--- src/rtl/i2c_seq_pkg.sv ---
// Shared definitions for i2c_cmd_sequencer: FSM states, response codes and the
// 31-bit command word layout (slave:7, sub:7, rw:1, wdata:8, nbytes:8).
package i2c_seq_pkg;

  typedef enum logic [2:0] {
    ST_IDLE  = 3'd0,
    ST_LOAD  = 3'd1,
    ST_PULSE = 3'd2,
    ST_WAIT  = 3'd3,
    ST_RESP  = 3'd4
  } seq_state_e;

  typedef enum logic [1:0] {
    RSP_OK      = 2'b00,
    RSP_NACK    = 2'b01,
    RSP_TIMEOUT = 2'b10
  } rsp_err_e;

  localparam int CMD_W     = 31;
  localparam int OFS_BYTES = 0;
  localparam int OFS_WDATA = 8;
  localparam int OFS_RW    = 16;
  localparam int OFS_SUB   = 17;
  localparam int OFS_SLAVE = 24;

  // Field order matches the offsets above, so a word casts directly to cmd_t.
  typedef struct packed {
    logic [6:0] slave_addr;
    logic [6:0] sub_addr;
    logic       rw;
    logic [7:0] wdata;
    logic [7:0] nbytes;
  } cmd_t;

  function automatic logic [CMD_W-1:0] pack_cmd(
    input logic [6:0] slave_addr,
    input logic [6:0] sub_addr,
    input logic       rw,
    input logic [7:0] wdata,
    input logic [7:0] nbytes
  );
    logic [CMD_W-1:0] word;
    word                 = '0;
    word[OFS_SLAVE +: 7] = slave_addr;
    word[OFS_SUB   +: 7] = sub_addr;
    word[OFS_RW]         = rw;
    word[OFS_WDATA +: 8] = wdata;
    word[OFS_BYTES +: 8] = nbytes;
    return word;
  endfunction

endpackage

--- src/rtl/i2c_cmd_fifo.sv ---
// Synchronous DEPTH x CMD_W command FIFO with occupancy count; push is refused
// while full even if a pop happens in the same cycle.
module i2c_cmd_fifo
  import i2c_seq_pkg::*;
#(
  parameter int DEPTH = 4
) (
  input  logic                     clk_i,
  input  logic                     rst_i,
  input  logic                     push_i,
  input  logic [CMD_W-1:0]         data_i,
  input  logic                     pop_i,
  output logic [CMD_W-1:0]         data_o,
  output logic                     full_o,
  output logic                     empty_o,
  output logic [$clog2(DEPTH):0]   count_o
);

  localparam int AW = $clog2(DEPTH);
  localparam logic [AW:0] FULL_CNT = (AW + 1)'(DEPTH);

  logic [CMD_W-1:0] mem_q [DEPTH];
  logic [AW-1:0]    wr_ptr_q;
  logic [AW-1:0]    rd_ptr_q;
  logic [AW:0]      count_q;
  logic             do_push;
  logic             do_pop;

  assign full_o  = (count_q == FULL_CNT);
  assign empty_o = (count_q == '0);
  assign count_o = count_q;
  assign data_o  = mem_q[rd_ptr_q];
  assign do_push = push_i && !full_o;
  assign do_pop  = pop_i && !empty_o;

  // NOTE: sequential state uses non-blocking assignments so every register sees pre-edge values.
  always_ff @(posedge clk_i) begin
    if (rst_i) begin
      wr_ptr_q <= '0;
      rd_ptr_q <= '0;
      count_q  <= '0;
    end else begin
      if (do_push) wr_ptr_q <= wr_ptr_q + 1'b1;
      if (do_pop)  rd_ptr_q <= rd_ptr_q + 1'b1;
      case ({do_push, do_pop})
        2'b10:   count_q <= count_q + 1'b1;
        2'b01:   count_q <= count_q - 1'b1;
        default: count_q <= count_q;
      endcase
    end
  end

  // NOTE: storage is not reset; the pointers and count alone define which entries are valid.
  always_ff @(posedge clk_i) begin
    if (do_push) mem_q[wr_ptr_q] <= data_i;
  end

endmodule

--- src/rtl/i2c_cmd_sequencer.sv ---
// Queues host I2C commands and runs them one at a time on the I2CInterface bus,
// returning ReadData/status via valid/ready. Define I2C_SEQ_TIMEOUT_EN for the WAIT timeout.
module i2c_cmd_sequencer
  import i2c_seq_pkg::*;
#(
  parameter int DEPTH          = 4,
  parameter int PULSE_CYCLES   = 10000,
  parameter int TIMEOUT_CYCLES = 4000000
) (
  input  logic                   FSM_Clk,
  input  logic                   Reset,
  input  logic                   CmdValid,
  output logic                   CmdReady,
  input  logic [6:0]             CmdSlaveAddr,
  input  logic [6:0]             CmdSubAddr,
  input  logic                   CmdRW,
  input  logic [7:0]             CmdWriteData,
  input  logic [7:0]             CmdBytesToRead,
  output logic                   PCControl,
  output logic [6:0]             SlaveAddress,
  output logic [6:0]             SubAddress,
  output logic                   ReadWrite,
  output logic [7:0]             WriteData,
  output logic [7:0]             BytesToRead,
  input  logic                   I2CDone,
  input  logic                   ACK_bit,
  input  logic [31:0]            ReadData,
  output logic                   RspValid,
  input  logic                   RspReady,
  output logic [31:0]            RspData,
  output logic [1:0]             RspError,
  output logic [$clog2(DEPTH):0] QueueCount,
  output logic                   Busy
);

  // One counter serves both the start pulse and the WAIT timeout, sized for the longer.
  localparam int CNT_MAX = (PULSE_CYCLES > TIMEOUT_CYCLES) ? PULSE_CYCLES : TIMEOUT_CYCLES;
  localparam int CNT_W   = $clog2(CNT_MAX + 1);
  localparam logic [CNT_W-1:0] PULSE_LAST = CNT_W'(PULSE_CYCLES - 1);
`ifdef I2C_SEQ_TIMEOUT_EN
  localparam logic [CNT_W-1:0] TMO_LAST = CNT_W'(TIMEOUT_CYCLES - 1);
`endif

  seq_state_e       state_q, state_d;
  logic [CNT_W-1:0] cnt_q, cnt_d;
  cmd_t             bus_q, bus_d;
  logic [31:0]      rsp_data_q, rsp_data_d;
  rsp_err_e         rsp_err_q, rsp_err_d;
  logic             rdy_en_q;
  logic             push, pop;
  logic             fifo_full, fifo_empty;
  logic [CMD_W-1:0] cmd_word, head_word;

  assign cmd_word = pack_cmd(CmdSlaveAddr, CmdSubAddr, CmdRW, CmdWriteData, CmdBytesToRead);
  assign CmdReady = rdy_en_q && !fifo_full;
  assign push     = CmdValid && CmdReady;

  i2c_cmd_fifo #(.DEPTH(DEPTH)) u_fifo (
    .clk_i   (FSM_Clk),
    .rst_i   (Reset),
    .push_i  (push),
    .data_i  (cmd_word),
    .pop_i   (pop),
    .data_o  (head_word),
    .full_o  (fifo_full),
    .empty_o (fifo_empty),
    .count_o (QueueCount)
  );

  // NOTE: every always_comb output gets a default first so no path leaves it unassigned (no latches).
  always_comb begin
    state_d    = state_q;
    cnt_d      = cnt_q;
    bus_d      = bus_q;
    rsp_data_d = rsp_data_q;
    rsp_err_d  = rsp_err_q;
    pop        = 1'b0;
    unique case (state_q)
      // The single response buffer is free whenever we are back in IDLE.
      ST_IDLE: if (!fifo_empty) state_d = ST_LOAD;
      ST_LOAD: begin
        bus_d   = cmd_t'(head_word);
        pop     = 1'b1;
        cnt_d   = '0;
        state_d = ST_PULSE;
      end
      ST_PULSE: begin
        if (cnt_q == PULSE_LAST) begin
          cnt_d   = '0;
          state_d = ST_WAIT;
        end else begin
          cnt_d = cnt_q + 1'b1;
        end
      end
      ST_WAIT: begin
        if (I2CDone) begin
          rsp_err_d  = ACK_bit ? RSP_NACK : RSP_OK;
          rsp_data_d = (!ACK_bit && bus_q.rw) ? ReadData : '0;
          state_d    = ST_RESP;
        end
`ifdef I2C_SEQ_TIMEOUT_EN
        else if (cnt_q == TMO_LAST) begin
          rsp_err_d  = RSP_TIMEOUT;
          rsp_data_d = '0;
          state_d    = ST_RESP;
        end else begin
          cnt_d = cnt_q + 1'b1;
        end
`endif
      end
      ST_RESP: if (RspReady) state_d = ST_IDLE;
      default: state_d = ST_IDLE;
    endcase
  end

  always_ff @(posedge FSM_Clk) begin
    if (Reset) begin
      state_q    <= ST_IDLE;
      cnt_q      <= '0;
      bus_q      <= '0;
      rsp_data_q <= '0;
      rsp_err_q  <= RSP_OK;
      rdy_en_q   <= 1'b0;
    end else begin
      state_q    <= state_d;
      cnt_q      <= cnt_d;
      bus_q      <= bus_d;
      rsp_data_q <= rsp_data_d;
      rsp_err_q  <= rsp_err_d;
      rdy_en_q   <= 1'b1;
    end
  end

  assign PCControl    = (state_q == ST_PULSE);
  assign RspValid     = (state_q == ST_RESP);
  assign Busy         = (state_q != ST_IDLE);
  assign RspData      = rsp_data_q;
  assign RspError     = rsp_err_q;
  assign SlaveAddress = bus_q.slave_addr;
  assign SubAddress   = bus_q.sub_addr;
  assign ReadWrite    = bus_q.rw;
  assign WriteData    = bus_q.wdata;
  assign BytesToRead  = bus_q.nbytes;

endmodule

--- config.mk ---
export PLATFORM = asap7
export DESIGN_NAME = i2c_cmd_sequencer
export DESIGN_NICKNAME = d
export VERILOG_FILES = /design/src/rtl/i2c_seq_pkg.sv /design/src/rtl/i2c_cmd_fifo.sv /design/src/rtl/i2c_cmd_sequencer.sv
export SDC_FILE = /design/constraint.sdc
export NUM_CORES = 1
export LEC_CHECK = 0
export ABC_CLOCK_PERIOD_IN_PS = 460
export BUFFER_PORTS_ARGS = -buffer_cell BUFx3_ASAP7_75t_R
export CAP_MARGIN = 20
export CORE_ASPECT_RATIO = 1.2
export CORE_MARGIN = 1.2
export CORE_UTILIZATION = 63
export CORNER = TC
export DETAILED_ROUTE_END_ITERATION = 6
export GPL_TIMING_DRIVEN = 0
export PLACE_DENSITY = 0.85
export SLEW_MARGIN = 20
export SYNTH_ARGS = -nofsm -noshare
export SYNTH_HDL_FRONTEND = slang
export SYNTH_SLANG_ARGS = --single-unit
--- constraint.sdc ---
# times in ps, capacitances in fF
create_clock -name FSM_Clk -period 460 [get_ports FSM_Clk]
set_input_delay 46 -clock FSM_Clk [delete_from_list [all_inputs] [get_ports FSM_Clk]]
set_output_delay 46 -clock FSM_Clk [all_outputs]
set_load 5 [all_outputs]
--- asap7_excerpts/config.mk ---
# Some lines of asap7/config.mk
# A value set with ?= is a default, which the design's own settings replace.
export DONT_USE_CELLS          = *x1p*_ASAP7* *xp*_ASAP7*
export DONT_USE_CELLS          += SDF* ICG*
export PLACE_DENSITY ?= 0.60
export MIN_ROUTING_LAYER       ?= M2
export MIN_CLK_ROUTING_LAYER   ?= M4
export MAX_ROUTING_LAYER       ?= M7
--- asap7_excerpts/tech.lef ---
# Some lines of asap7/lef/asap7_tech_1x_201209.lef
LAYER M1
  TYPE ROUTING ;
  DIRECTION VERTICAL ;
  PITCH 0.036 ;
  WIDTH 0.018 ;
END M1
LAYER M2
  TYPE ROUTING ;
  DIRECTION HORIZONTAL ;
  WIDTH 0.018 ;
  PITCH 0.045 0.036 ;
END M2
LAYER M3
  TYPE ROUTING ;
  DIRECTION VERTICAL ;
  PITCH 0.036 ;
  WIDTH 0.018 ;
END M3
LAYER M4
  TYPE ROUTING ;
  DIRECTION HORIZONTAL ;
  PITCH 0.048 ;
  WIDTH 0.024 ;
END M4
LAYER M5
  TYPE ROUTING ;
  DIRECTION VERTICAL ;
  PITCH 0.048 ;
  WIDTH 0.024 ;
END M5
LAYER M6
  TYPE ROUTING ;
  DIRECTION HORIZONTAL ;
  PITCH 0.064 ;
  WIDTH 0.032 ;
END M6
LAYER M7
  TYPE ROUTING ;
  DIRECTION VERTICAL ;
  PITCH 0.064 ;
  WIDTH 0.032 ;
  TYPE ROUTING ;
  DIRECTION VERTICAL ;
END M7
# Some lines of asap7/lef/asap7sc7p5t_28_R_1x_220121a.lef
SITE asap7sc7p5t
  CLASS CORE ;
  SIZE 0.054 BY 0.270 ;
END asap7sc7p5t
--- asap7_excerpts/setRC.tcl ---
# Some lines of asap7/setRC.tcl
# Resistance in kohm and capacitance in fF, per um of wire. Final timing uses extracted values instead.
set_layer_rc -layer M2 -resistance 4.62311E-02 -capacitance 1.84542E-01
set_layer_rc -layer M3 -resistance 3.63251E-02 -capacitance 1.53955E-01
set_layer_rc -layer M4 -resistance 2.03083E-02 -capacitance 1.89434E-01
set_layer_rc -layer M5 -resistance 1.93005E-02 -capacitance 1.71593E-01
set_layer_rc -layer M6 -resistance 1.18619E-02 -capacitance 1.76146E-01
set_layer_rc -layer M7 -resistance 1.25311E-02 -capacitance 1.47030E-01
set_wire_rc -signal -resistance 3.23151E-02 -capacitance 1.73323E-01
set_wire_rc -clock -resistance 5.13971E-02 -capacitance 1.44549E-01
--- asap7_excerpts/cells.lib ---
/* Parts of the Liberty data used for synthesis and timing (excerpt, values as in the source).
   Cells: for some kinds of gate, the type with the most instances after synthesis of run 1. It also
   covers part of the worst setup path after synthesis of run 1. Some of that path's arcs have their
   delay table, with only the index points near the path's slews and loads. Further tables are
   examples, with their first few index points only. Units and nominal conditions, the same in each
   file, are given once. Everything else is left out. */
/* asap7/lib/NLDM/asap7sc7p5t_INVBUF_RVT_TT_nldm_220122.lib.gz */
library (asap7sc7p5t_INVBUF_RVT_TT_nldm_211120) {
  delay_model : table_lookup;
  capacitive_load_unit (1,ff);
  leakage_power_unit : "1pW";
  time_unit : "1ps";
  voltage_unit : "1V";
  input_threshold_pct_fall : 50;
  input_threshold_pct_rise : 50;
  nom_temperature : 25;
  nom_voltage : 0.7;
  output_threshold_pct_fall : 50;
  output_threshold_pct_rise : 50;
  slew_lower_threshold_pct_fall : 10;
  slew_lower_threshold_pct_rise : 10;
  slew_upper_threshold_pct_fall : 90;
  slew_upper_threshold_pct_rise : 90;
  operating_conditions (PVT_0P7V_25C) {
    process : 1;
    temperature : 25;
    voltage : 0.7;
  }
  lu_table_template (delay_template_7x7_x1) {
    variable_1 : input_net_transition;
    variable_2 : total_output_net_capacitance;
  }
  cell (BUFx6f_ASAP7_75t_R) {
    area : 0.1458;
    pin (Y) {
      direction : output;
      function : "A";
      max_capacitance : 184.32;
      timing () {
        related_pin : "A";
        timing_sense : positive_unate;
        timing_type : combinational;
        cell_fall (delay_template_7x7_x1) {
          index_1 ("10, 20");
          index_2 ("2.88, 5.76");
          values ( \
            "17.6858, 19.9362", \
            "21.2604, 23.4789" \
          );
        }
      }
    }
    pin (A) {
      direction : input;
      capacitance : 1.20287;
    }
  }
  cell (INVx1_ASAP7_75t_R) {
    area : 0.04374;
    leakage_power () {
      value : 51.1588;
    }
    pin (Y) {
      direction : output;
      function : "!A";
      max_capacitance : 46.08;
    }
    pin (A) {
      direction : input;
      capacitance : 0.619928;
    }
  }
}
/* asap7/lib/NLDM/asap7sc7p5t_OA_RVT_TT_nldm_211120.lib.gz */
library (asap7sc7p5t_OA_RVT_TT_nldm_211120) {
  lu_table_template (delay_template_7x7_x1) {
    variable_1 : input_net_transition;
    variable_2 : total_output_net_capacitance;
  }
  cell (OA21x2_ASAP7_75t_R) {
    area : 0.10206;
    pin (Y) {
      direction : output;
      function : "(A1 * B) + (A2 * B)";
      max_capacitance : 92.16;
      timing () {
        related_pin : "A2";
        timing_sense : positive_unate;
        timing_type : combinational;
        cell_rise (delay_template_7x7_x1) {
          index_1 ("5, 10, 20, 40");
          index_2 ("1.44, 2.88");
          values ( \
            "20.4887, 24.1613", \
            "21.9589, 25.6327", \
            "25.0815, 28.7889", \
            "30.4579, 34.2161" \
          );
        }
      }
    }
    pin (A1) {
      direction : input;
      capacitance : 0.554684;
    }
    pin (A2) {
      direction : input;
      capacitance : 0.584891;
    }
    pin (B) {
      direction : input;
      capacitance : 0.572654;
    }
  }
}
/* asap7/lib/NLDM/asap7sc7p5t_SEQ_RVT_TT_nldm_220123.lib */
library (asap7sc7p5t_SEQ_RVT_TT_nldm_220123) {
  lu_table_template (delay_template_7x7) {
    variable_1 : input_net_transition;
    variable_2 : total_output_net_capacitance;
  }
  power_lut_template (passive_power_template_7x1) {
    variable_1 : input_transition_time;
  }
  cell (DFFHQNx1_ASAP7_75t_R) {
    area : 0.2916;
    leakage_power () {
      value : 229.737;
    }
    pin (QN) {
      direction : output;
      function : "IQN";
      max_capacitance : 46.08;
      timing () {
        related_pin : "CLK";
        timing_sense : non_unate;
        timing_type : rising_edge;
        cell_fall (delay_template_7x7) {
          index_1 ("5, 10");
          index_2 ("1.44, 2.88, 5.76");
          values ( \
            "50.6291, 58.9449, 71.3712", \
            "52.3665, 60.6831, 73.1098" \
          );
        }
      }
    }
    pin (CLK) {
      direction : input;
      capacitance : 0.474736;
      internal_power () {
        when : "(!D * !QN)";
        fall_power (passive_power_template_7x1) {
          index_1 ("5, 10");
          values ( \
            "0.573837, 0.570405" \
          );
        }
      }
    }
    pin (D) {
      direction : input;
      capacitance : 0.558822;
    }
    ff (IQN,IQNN) {
      clocked_on : "CLK";
      next_state : "!D";
    }
  }
}
/* asap7/lib/NLDM/asap7sc7p5t_SIMPLE_RVT_TT_nldm_211120.lib.gz */
library (asap7sc7p5t_SIMPLE_RVT_TT_nldm_211120) {
  lu_table_template (delay_template_7x7_x1) {
    variable_1 : input_net_transition;
    variable_2 : total_output_net_capacitance;
  }
  cell (AND3x1_ASAP7_75t_R) {
    area : 0.08748;
    pin (Y) {
      direction : output;
      function : "(A * B * C)";
      max_capacitance : 46.08;
      timing () {
        related_pin : "C";
        timing_sense : positive_unate;
        timing_type : combinational;
        cell_rise (delay_template_7x7_x1) {
          index_1 ("20, 40");
          index_2 ("0.72, 1.44");
          values ( \
            "26.0358, 29.7683", \
            "28.9377, 32.7618" \
          );
        }
      }
    }
    pin (A) {
      direction : input;
      capacitance : 0.589755;
    }
    pin (B) {
      direction : input;
      capacitance : 0.553015;
    }
    pin (C) {
      direction : input;
      capacitance : 0.55229;
    }
  }
  cell (NAND2x1_ASAP7_75t_R) {
    area : 0.08748;
    leakage_power () {
      value : 91.2355;
    }
    pin (Y) {
      direction : output;
      function : "(!A) + (!B)";
      max_capacitance : 46.08;
    }
    pin (A) {
      direction : input;
      capacitance : 0.990183;
    }
    pin (B) {
      direction : input;
      capacitance : 0.990331;
    }
  }
  cell (NOR3x1_ASAP7_75t_R) {
    area : 0.16038;
    pin (Y) {
      direction : output;
      function : "(!A * !B * !C)";
      max_capacitance : 46.08;
      timing () {
        related_pin : "A";
        timing_sense : negative_unate;
        timing_type : combinational;
        cell_rise (delay_template_7x7_x1) {
          index_1 ("20, 40");
          index_2 ("2.88, 5.76, 11.52");
          values ( \
            "22.2232, 33.7218, 56.4033", \
            "27.8923, 39.7806, 62.6115" \
          );
        }
      }
    }
    pin (A) {
      direction : input;
      capacitance : 1.31584;
    }
    pin (B) {
      direction : input;
      capacitance : 1.27821;
    }
    pin (C) {
      direction : input;
      capacitance : 1.2352;
    }
  }
  cell (OR5x1_ASAP7_75t_R) {
    area : 0.11664;
    pin (Y) {
      direction : output;
      function : "(A) + (B) + (C) + (D) + (E)";
      max_capacitance : 46.08;
      timing () {
        related_pin : "A";
        timing_sense : positive_unate;
        timing_type : combinational;
        cell_fall (delay_template_7x7_x1) {
          index_1 ("40, 80");
          index_2 ("0.72, 1.44");
          values ( \
            "45.0645, 49.4377", \
            "54.0777, 58.7202" \
          );
        }
      }
      timing () {
        related_pin : "D";
        timing_sense : positive_unate;
        timing_type : combinational;
        cell_fall (delay_template_7x7_x1) {
          index_1 ("5, 10, 20");
          index_2 ("1.44, 2.88, 5.76");
          values ( \
            "49.2115, 56.4954, 68.3549", \
            "50.3696, 57.6235, 69.4994", \
            "52.3726, 59.6515, 71.5095" \
          );
        }
      }
    }
    pin (A) {
      direction : input;
      capacitance : 0.516661;
    }
    pin (B) {
      direction : input;
      capacitance : 0.469667;
    }
    pin (C) {
      direction : input;
      capacitance : 0.468006;
    }
    pin (D) {
      direction : input;
      capacitance : 0.468636;
    }
    pin (E) {
      direction : input;
      capacitance : 0.505944;
    }
  }
}
# Use of the excerpt's cells after synthesis of run 1
# synth_cells_by_type
lib_cell	n	total_area_um2
DFFHQNx1	221	64.444
INVx1	187	8.179
NAND2x1	114	9.973
OA21x2	94	9.594
AND3x1	18	1.575
BUFx6f	3	0.437
NOR3x1	2	0.321
OR5x1	2	0.233
other types (29)	537	51.220
total	1178	145.975

# Cell delays on the worst setup path before layout of run 1
# No wires, ideal clock.
# synth_launch
kind	register -> register
launch_clk_at_ps	0.0
# synth_path_arcs
lib_cell	pins	edges	in_slew_ps	fanout	load_cap_fF	cell_delay_ps	t_out_ps
DFFHQNx1	CLK to QN	rise to fall	0.0	6	3.76	61.0	61.0
OR5x1	A to Y	fall to fall	40.5	1	1.20	48.1	109.1
BUFx6f	A to Y	fall to fall	20.0	7	5.40	23.2	132.3
OR5x1	D to Y	fall to fall	11.0	5	3.97	62.3	194.6
NOR3x1	A to Y	fall to rise	38.6	4	2.97	27.9	222.5
AND3x1	C to Y	rise to rise	38.5	1	0.58	28.0	250.5
OA21x2	A2 to Y	rise to rise	12.2	1	0.56	20.4	270.9
# synth_path_end
arrival_time_ps	270.9
required_time_ps	442.1
path_slack_ps	171.2

==> results of run 1 <==
[final cells by class]
type / count / area [sq um] / share of cell area (%)
flip-flops and latches: 221 / 64.44 / 36.89
repair buffers: 241 / 19.58 / 11.21
inverters: 189 / 8.325 / 4.766
well taps: 122 / 3.558 / 2.037
clock buffers: 42 / 5.570 / 3.188
plain buffers: 83 / 6.444 / 3.689
multi-input cells: 684 / 66.72 / 38.19
tie cells: 1 / 0.04374 / 0.02504
[layer usage]
| metal | GRT usage, % | share of wire, % | wire length, um |
|---|---|---|---|
| M2 | 27.19 | 36 | 1160 |
| M3 | 26.55 | 50 | 1598 |
| M4 | 2.321 | 11 | 337 |
| M5 | 2.604 | 2.9 | 93 |
| M6 | 0 | 0 | 0 |
| M7 | 0 | 0 | 0 |
[power by group through the flow]
stage	clock (W)	combinational [W]	sequential, W
after floorplan	0	0.000306	0.000806
after global placement	0	0.000376	0.000810
after detailed placement	0	0.000380	0.000812
after CTS	0.000405	0.000398	0.000794
after global routing	0.000423	0.000418	0.000798
final	0.000405	0.000400	0.000793
[flip-flops by register name, indices dropped and copies added, names as in the netlist, 2 cells and up]
signal	flops
u_fifo.mem_q	124
RspData	32
cnt_q	22
BytesToRead	8
WriteData	8
SlaveAddress	7
SubAddress	7
state_q	3
u_fifo.count_o	3
u_fifo.rd_ptr_q	2
u_fifo.wr_ptr_q	2
[cells in the mapped netlist, types with 2 or more instances]
library cell	number
DFFHQNx1	221
INVx1	187
NAND2x1	114
NOR2x1	103
OA211x2	102
OA21x2	94
AO21x1	87
OR3x1	86
BUFx2	76
AND4x1	19
AND3x1	18
AOI21x1	9
AND2x2	8
OR4x1	7
OAI21x1	6
OR2x2	6
XNOR2x2	5
AOI211x1	3
BUFx6f	3
AND4x2	2
AO32x1	2
BUFx3	2
NOR3x1	2
OR5x1	2
XOR2x2	2
[metrics by stage]
stage	cells	hold slack [ps]	power (W)	utilization, %
final	1583	2.769	0.001598	76.72
after global routing	1583	0.05276	0.001639	76.72
after CTS	1581	1.685	0.001597	76.66
after detailed placement	1438	65.19	0.001192	70.98
after global placement	1438	64.93	0.001186	70.98
after floorplan	1178	54.20	0.001113	-
[how the worst max path moves through the flow]
| stage | start | end |
|---|---|---|
| finish | state_q[2]$_SDFFE_PP0P_ | PCControl |
| global route | state_q[2]$_SDFFE_PP0P_ | PCControl |
| CTS | state_q[2]$_SDFFE_PP0P_ | PCControl |
| detailed placement | cnt_q[12]$_SDFFE_PP0P_ | cnt_q[13]$_SDFFE_PP0P_ |
| global placement | cnt_q[12]$_SDFFE_PP0P_ | cnt_q[13]$_SDFFE_PP0P_ |
| floorplan | cnt_q[0]$_SDFFE_PP0P_ | cnt_q[21]$_SDFFE_PP0P_ |
[worst max-delay path: stages (launching register included)]
cell and delay (ps):
DFFHQNx1 66, INVx1 30, OR3x1 57, INVx4 25, BUFx3 29
[layout by cell type, fill, tap and decap left out, drive strengths merged, types with 9 or more instances in the layout]
cell    count
BUF       366
OR3        87
NOR2      103
DFFHQN    221
AND4       21
INV       189
OA21       94
NAND2     114
OA211     102
AO21       87
AND3       18
AOI21       9
[cells by family after synthesis]
group	synth area share, %
other cells	0.02996
buf+inv	10.12
flops	44.15
simple gates	23.28
compound gates	21.65
xor+xnor	0.7691
[repair_timing]
item | CTS | global route
endpoints found under the hold margin | 160 | 2
gates resized for setup | 0 | 0
hold buffers | 101 | 2
==> impl_metrics.tcl, run 1 <==
set metrics [dict create \
    status "finished clean" \
    track_usage_pct 12.14 \
    internal-power_w 0.001159 \
    avgRoutedWirePerCell_um 2.015 \
    combPwrFrac_pct 25.0 \
    syn2layout_area_growth_pct 19.67 \
    place.gp.congestion 0.5745 \
    cap_violations 0 \
    setup_slack_ps 108.1 \
    wirelength_um 3189 \
    nFillCells 1091 \
    power.leakage_nw 167.1 \
    syn_avg_cell_area_sq_um 0.1239 \
    p_clk_share_pct 25.3 \
    chipWidth_um 16.30 \
    reg2reg_slack_ps 135 \
    final_antenna_net_count 0 \
    vias 11270 \
    clockRootBuffer "BUFx4" \
    boundaryPins 141 \
    cts_buffer_depth 3 \
    syn-cell-area_sq_um 146.0 \
    arrival_ps 306 \
    tightest_slew_ps 104.9 \
    layout.nets 1515 \
    irDropWorstVdd_uv 3982 \
    start_util_pct 64.11 \
    synth_top_area_share_pct 44.15 \
    final.setup.tns_ps 0 \
    critPathKind "reg2out" \
    critPathRequiredTime_ps 414 \
    hpwl_um 2192 \
    cts_inserted_buffers 25 \
    postCtsSetupRepairBufs 0 \
    post-synth-top-area-cell "DFFHQNx1" \
    p_per_area_mw_per_mm2 9147 \
    portBuffers 138 \
    crit-reg2reg-capture "cnt_q[13]$_SDFFE_PP0P_" \
    async_flop_share_pct 0 \
    min_period_ps 351.9 \
    finalHoldViolCount 0 \
    syn_nets 1247 \
    swShare_pct 27.44 \
    critPathMaxFanout 9 \
    grt-ovfl-total 0 \
    hold_end "u_fifo.mem_q[1][25]$_DFFE_PP_" \
    viasPerCell 7.121 \
    worstSetupEndpointType "output port" \
    hold_path.class "in2reg" \
    seq_area_frac_synth_pct 44.15 \
    core_sq_um 227.7 \
    slew_headroom_pct 67.21 \
    worstHoldPathCells 4 \
    rsz0062_at_grt "no" \
    postLayoutCellArea_sq_um 174.7 \
    rr_worst_depth 5 \
    synth.area.top_cells "DFFHQNx1 44%, OA211x2 8.2%, NAND2x1 6.8%" \
    p_switching_w 0.0004384 \
    fp.dieH_um 19.07 \
    fmax_ghz 2.841 \
    cts_tree "done" \
    reg2reg_from "cnt_q[12]$_SDFFE_PP0P_" \
    insertion_delay_ps 96 \
    htree_levels 1 \
    route.detailed.drc 0 \
    syn_inst 1178 \
    fp-row-count 61 \
    dieArea_sq_um 310.8 \
    worstHoldStart "CmdSlaveAddr[1]" \
    setup-violations-final 0 \
    pre_cts_ws_ps 140.1 \
    pwr-share-seq_pct 49.6 \
    grt_pass1_wl_um 5044 \
    period_share_pct 76.51 \
    cts.sinks 221 \
    dominantRegCellSynth "DFFHQNx1" \
    place_area_sq_um 161.6 \
    clkTransAtPathRegs_ps 16 \
    grt_pass1_vias 10460 \
    n_antenna_cell 0 \
    slew_viol_final 0 \
    ys_seq_elements 221 \
    synth_warnings 1 \
    skew_ps 6.768 \
    drtIter0Drc 208 \
    start_kind "flop" \
    netlist-cell-type-count 37 \
    grt_max_degree 12 \
    drive_gt1_share_pct 40.52 \
    first_pass_iters 4 \
]
Note: power is estimated with default switching activity, not from simulation.
==> run 2, diff against run 1 <==
Settings changed: ABC_AREA from default to 1, ABC_CLOCK_PERIOD_IN_PS 460 to 300, CORE_UTILIZATION 63 to 53, PLACE_DENSITY 0.85 to 0.76.
Clock period 460 ps to 300 ps, I/O delays scaled along.
==> impl_metrics.tcl, run 2 <==
set metrics [dict create \
    p_switching_w 0.0009588 \
    grt_max_degree 13 \
    crit-reg2reg-capture "u_fifo.mem_q[3][20]$_DFFE_PP_" \
    finalHoldViolCount 0 \
    slew_viol_final 0 \
    syn_inst 1140 \
    ys_seq_elements 221 \
    post-synth-top-area-cell "DFFHQNx1" \
    first_pass_iters 3 \
    reg2reg_slack_ps 8 \
    seq_area_frac_synth_pct 44.22 \
    boundaryPins 141 \
    wl_m2_um 1139 \
    p_per_area_mw_per_mm2 17090 \
    cts_buffer_depth 3 \
    async_flop_share_pct 0 \
    rr_worst_depth 8 \
    max_flop_register "u_fifo.mem_q" \
    avgRoutedWirePerCell_um 1.955 \
    grt-ovfl-total 0 \
    start_util_pct 54.28 \
    power_w 0.003128 \
    cap_violations 0 \
    pwr-share-seq_pct 43.1 \
    critPathKind "reg2reg" \
    final.setup.tns_ps 0 \
    netlist-cell-type-count 35 \
    largest_register_ffs 124 \
    place_area_sq_um 161.7 \
    period_share_pct 97.22 \
    wl_m4_um 252 \
    syn_nets 1209 \
    irDropWorstVdd_uv 6593 \
    cts_tree "done" \
    min_period_ps 291.7 \
    critPathRequiredTime_ps 393 \
    n_antenna_cell 0 \
    skew_ps 8.636 \
    htree_levels 1 \
    slew_headroom_pct 71.91 \
    placed_cells 1411 \
    chipWidth_um 17.54 \
    syn-cell-area_sq_um 145.7 \
    insertion_delay_ps 99 \
    syn2layout_area_growth_pct 25.60 \
    tightest_slew_ps 89.90 \
    core_sq_um 268.5 \
    dominantRegCellSynth "DFFHQNx1" \
    hold_path.class "in2reg" \
    dieArea_sq_um 360.6 \
    combPwrFrac_pct 34.1 \
    grt_pass1_vias 10680 \
    place.gp.congestion 0.5453 \
    synth_warnings 1 \
    synth_commonest_cells "280 x AO21x1, 221 x DFFHQNx1, 176 x NOR2x1" \
    internal-power_w 0.002169 \
    wirelength_um 3229 \
    hpwl_um 2157 \
    status "finished clean" \
    clockRootBuffer "BUFx4" \
    start_kind "flop" \
    crit_chain "NAND2x1 > OAI21x1 > NOR2x2 > NAND2x2 > NOR2x2 > BUFx2 > AO21x1 > BUFx2" \
    worstSetupEndpointType "flop" \
    crit_slowest_cell "DFFHQNx1" \
    reg2reg_from "u_fifo.count_o[1]$_SDFFE_PP0P_" \
    fp-row-count 66 \
    route.detailed.drc 0 \
    critPathMaxFanout 10 \
    clkTransAtPathRegs_ps 16 \
    drtIter0Drc 215 \
    hold_end "SubAddress[6]$_SDFFE_PP0P_" \
    postLayoutCellArea_sq_um 183.0 \
    layout_common_cells "280 x AO21x1, 243 x BUFx2, 219 x DFFHQNx1" \
    track_usage_pct 10.69 \
    cts_inserted_buffers 26 \
    swShare_pct 30.66 \
    cts.sinks 221 \
    final_antenna_net_count 0 \
    worstHoldStart "Reset" \
    worstHoldPathCells 5 \
    whs_ps 4.705 \
    layout.nets 1571 \
    vias 11090 \
    synth.most_common_cell "AO21x1" \
    p_clk_share_pct 22.7 \
    viasPerCell 6.713 \
    grt_pass1_wl_um 5131 \
    portBuffers 139 \
    nFillCells 1377 \
    drive_gt1_share_pct 39.61 \
    synth_top_area_share_pct 44.22 \
    m3_length_um 1700 \
    fmax_ghz 3.429 \
    power.leakage_nw 172.2 \
    final_cell_count_no_fill 1652 \
    max_stage_delay_ps 64 \
    synth.area.top_cells "DFFHQNx1 44%, AO21x1 17%, NOR2x1 11%" \
    fp.dieH_um 20.56 \
    syn_avg_cell_area_sq_um 0.1278 \
    setup-violations-final 0 \
    layout_commonest_cell "AO21x1" \
    arrival_ps 385 \
]
run 2: timing repair:
action,in CTS,in global routing
hold buffers,183,0
hold endpoints to repair,183,0
pin swaps,0,2
gates resized for setup,5,5
setup endpoints to repair,10,46
setup buffers,5,7
run 2: power groups by stage:
stage | combinational, W | clock (W) | sequential (W)
floorplan | 0.000804 | 0 | 0.00137
global placement | 0.000985 | 0 | 0.00138
detailed placement | 0.000990 | 0 | 0.00138
CTS | 0.00106 | 0.000713 | 0.00135
global route | 0.00112 | 0.000740 | 0.00136
finish | 0.00107 | 0.000710 | 0.00135
run 2: metal layers:
layer / global-route usage, % / part of all wire [%]
M2: 22.65 / 35
M3: 23.85 / 53
M4: 1.887 / 7.8
M5: 2.943 / 4.2
M6: 0 / 0
M7: 0 / 0
run 2: worst max-delay path by stage:
stage	from	endpoint	slack, ps	cells past startpoint
global route	u_fifo.count_o[0]$_SDFFE_PP0P_	u_fifo.mem_q[2][16]$_DFFE_PP_	-0.4	8
global placement	state_q[1]$_SDFFE_PP0P_	RspData[20]$_SDFFE_PP0P_	-0.3	6
finish	u_fifo.count_o[1]$_SDFFE_PP0P_	u_fifo.mem_q[3][20]$_DFFE_PP_	8	8
detailed placement	state_q[1]$_SDFFE_PP0P_	RspData[8]$_SDFFE_PP0P_	-2	6
floorplan	state_q[1]$_SDFFE_PP0P_	RspData[2]$_SDFFE_PP0P_	27	6
CTS	state_q[0]$_SDFFE_PP0P_	PCControl	1	3
run 2: worst max-delay path: cells and delay by family, from the launching register on:
kind                   cells  cell delay, ps
AOI/OAI and AO/OA          2              50
buffers and inverters      2              63
DFF                        1              64
and+or+nand+nor            4             107
run 2: cells by family after synthesis:
logic type             share of synthesized area, %
AO/OA/AOI/OAI                                 27.99
AND/OR/NAND/NOR                               19.60
flip-flops                                    44.22
buffers and inverters                         7.604
XOR/XNOR                                     0.5503
other                                       0.03002
run 2: final cells by class:
cell class	instances	area [sq um]	share of cell area [%]
multi-input combinational	738	70.26	38.39
sequential	221	64.47	35.22
timing repair buffer	334	26.58	14.52
clock buffer	46	6.634	3.624
buffer	74	6.474	3.537
inverter	106	4.724	2.581
tap	132	3.849	2.103
tie	1	0.04374	0.02390
run 2: through the flow:
stage / worst slack [ps] / utilization, %
floorplan: 27.01 / -
global placement: -0.3186 / 60.24
detailed placement: -1.914 / 60.24
CTS: 1.462 / 67.91
global route: -0.4118 / 68.18
finish: 8.329 / 68.18
==> run 3, diff against run 2 <==
Settings changed: ABC_CLOCK_PERIOD_IN_PS 300 to 350, CORE_UTILIZATION 53 to 63, PLACE_DENSITY 0.76 to 0.85.
Clock period 300 ps to 350 ps, I/O delays scaled along.
==> impl_metrics.tcl, run 3 (synthesized netlist as in run 2, its figures left out) <==
set metrics [dict create \
    htree_levels 1 \
    start_util_pct 64.00 \
    route.detailed.drc 0 \
    track_usage_pct 12.34 \
    final_antenna_net_count 0 \
    layout.nets 1537 \
    period_share_pct 93.08 \
    place_area_sq_um 161.4 \
    max_flop_register "u_fifo.mem_q" \
    crit_chain "INVx2 > AND3x2 > BUFx3 > BUFx3" \
    setup-violations-final 0 \
    critPathRequiredTime_ps 315 \
    critPathBufInv 3 \
    core_sq_um 227.7 \
    cts_inserted_buffers 25 \
    fp-row-count 61 \
    critPathMaxFanout 10 \
    max_stage_delay_ps 63 \
    drive_gt1_share_pct 37.84 \
    syn2layout_area_growth_pct 22.61 \
    pre_cts_ws_ps 49.14 \
    final.setup.tns_ps 0 \
    clkTransAtPathRegs_ps 16 \
    p_per_area_mw_per_mm2 14540 \
    n_antenna_cell 0 \
    min_period_ps 325.8 \
    rsz0062_at_grt "no" \
    slew_headroom_pct 70.05 \
    grt_pass1_wl_um 5108 \
    first_pass_iters 4 \
    dieArea_sq_um 310.4 \
    insertion_delay_ps 95 \
    clockRootBuffer "BUFx4" \
    place.gp.congestion 0.5573 \
    hpwl_um 2099 \
    skew_ps 7.260 \
    postLayoutCellArea_sq_um 178.7 \
    hold_path.class "in2reg" \
    wirelength_um 3204 \
    grt_pass1_vias 10600 \
    fp.dieH_um 19.06 \
    chipWidth_um 16.28 \
    crit_slowest_cell "DFFHQNx2" \
    grt_max_degree 12 \
    drtIter0Drc 196 \
    finalHoldViolCount 0 \
    irDropWorstVdd_uv 6223 \
    cts_tree "done" \
    fmax_ghz 3.070 \
    cts.sinks 221 \
    portBuffers 139 \
    crit_family "buffers and inverters" \
    arrival_ps 291 \
    layout_commonest_cell "AO21x1" \
    boundaryPins 141 \
    setup_slack_ps 24.22 \
    status "finished clean" \
    power.leakage_nw 166.8 \
    tightest_slew_ps 95.83 \
    largest_register_ffs 124 \
    worstSetupEndpointType "output port" \
    critical-path-top-cell-by-count "BUFx3" \
    vias 11110 \
    slew_viol_final 0 \
    layout_common_cells "280 x AO21x1, 223 x BUFx2, 220 x DFFHQNx1" \
    avgRoutedWirePerCell_um 2.000 \
    critPathKind "reg2out" \
    cts_buffer_depth 3 \
    grt-ovfl-total 0 \
    cap_violations 0 \
    start_kind "flop" \
    viasPerCell 6.932 \
]
run 3: cell types whose count changed in the layout (fill, tap and decap cells not counted), moves of 2 or more:
cell,before,now
BUFx10,4,1
BUFx2,243,223
BUFx3,161,150
BUFx4f,7,3
BUFx8,24,22
run 3: worst register-to-register path, stage by stage, from the launching register on:
cell,delay [ps]
DFFHQNx1,66
NAND2x1,20
OAI21x1,24
NOR2x2,28
NAND2x2,31
NOR2x2,33
BUFx6f,34
NOR2x1,21
AO21x1,20
BUFx2,19
run 3: worst paths after layout:
kind | cells past startpoint | start | slack [ps] | endpoint
worst min register to register | 2 | WriteData[0]$_SDFFE_PP0P_ | 66 | WriteData[0]$_SDFFE_PP0P_
worst min-delay path | 5 | RspReady | 5 | state_q[2]$_SDFFE_PP0P_
worst max-delay path | 4 | state_q[1]$_SDFFE_PP0P_ | 24 | PCControl
worst max register to register | 9 | u_fifo.count_o[1]$_SDFFE_PP0P_ | 40 | u_fifo.mem_q[1][15]$_DFFE_PP_
run 3: power by group:
group	switching (W)	internal [W]
combinational	0.000457	0.000456
sequential	0.000111	0.00105
clock	0.000249	0.000278
total	0.000816	0.00178
run 3: metal layers:
metal / up-vias / routed length (um) / GRT usage, %
M7: - / 0 / 0
M6: 0 / 0 / 0
M5: 0 / 109 / 2.799
M4: 126 / 297 / 2.207
M3: 701 / 1721 / 28.26
M2: 5869 / 1075 / 26.04
M1: 4409 / - / -
run 3: final cells by class:
class	instances	area, sq um
Clock buffer	38	5.322
Tie cell	1	0.04374
Inverter	106	4.695
Timing Repair Buffer	301	23.98
Sequential cell	221	64.46
Tap cell	122	3.558
Clock inverter	1	0.07290
Fill cell	1088	49.00
Buffer	74	6.386
Multi-Input combinational cell	738	70.16
run 3: through the flow:
stage | util, % | cells | hold WS (ps) | total power [W]
2_1_floorplan | - | 1140 | 43.20 | 0.001861
3_3_place_gp | 70.91 | 1401 | 61.97 | 0.002023
3_5_place_dp | 70.91 | 1401 | 62.45 | 0.002031
4_1_cts | 78.34 | 1598 | 0.07152 | 0.002589
5_1_grt | 78.48 | 1602 | 3.906 | 0.002668
6_report | 78.48 | 1602 | 5.362 | 0.002598
run 3: timing repair:
| action | CTS | global route |
|---|---|---|
| setup buffers | 0 | 1 |
| endpoints found under the setup margin | 0 | 1 |
| hold buffers | 158 | 3 |
| resized for setup | 0 | 1 |
| endpoints found under the hold margin | 178 | 9 |
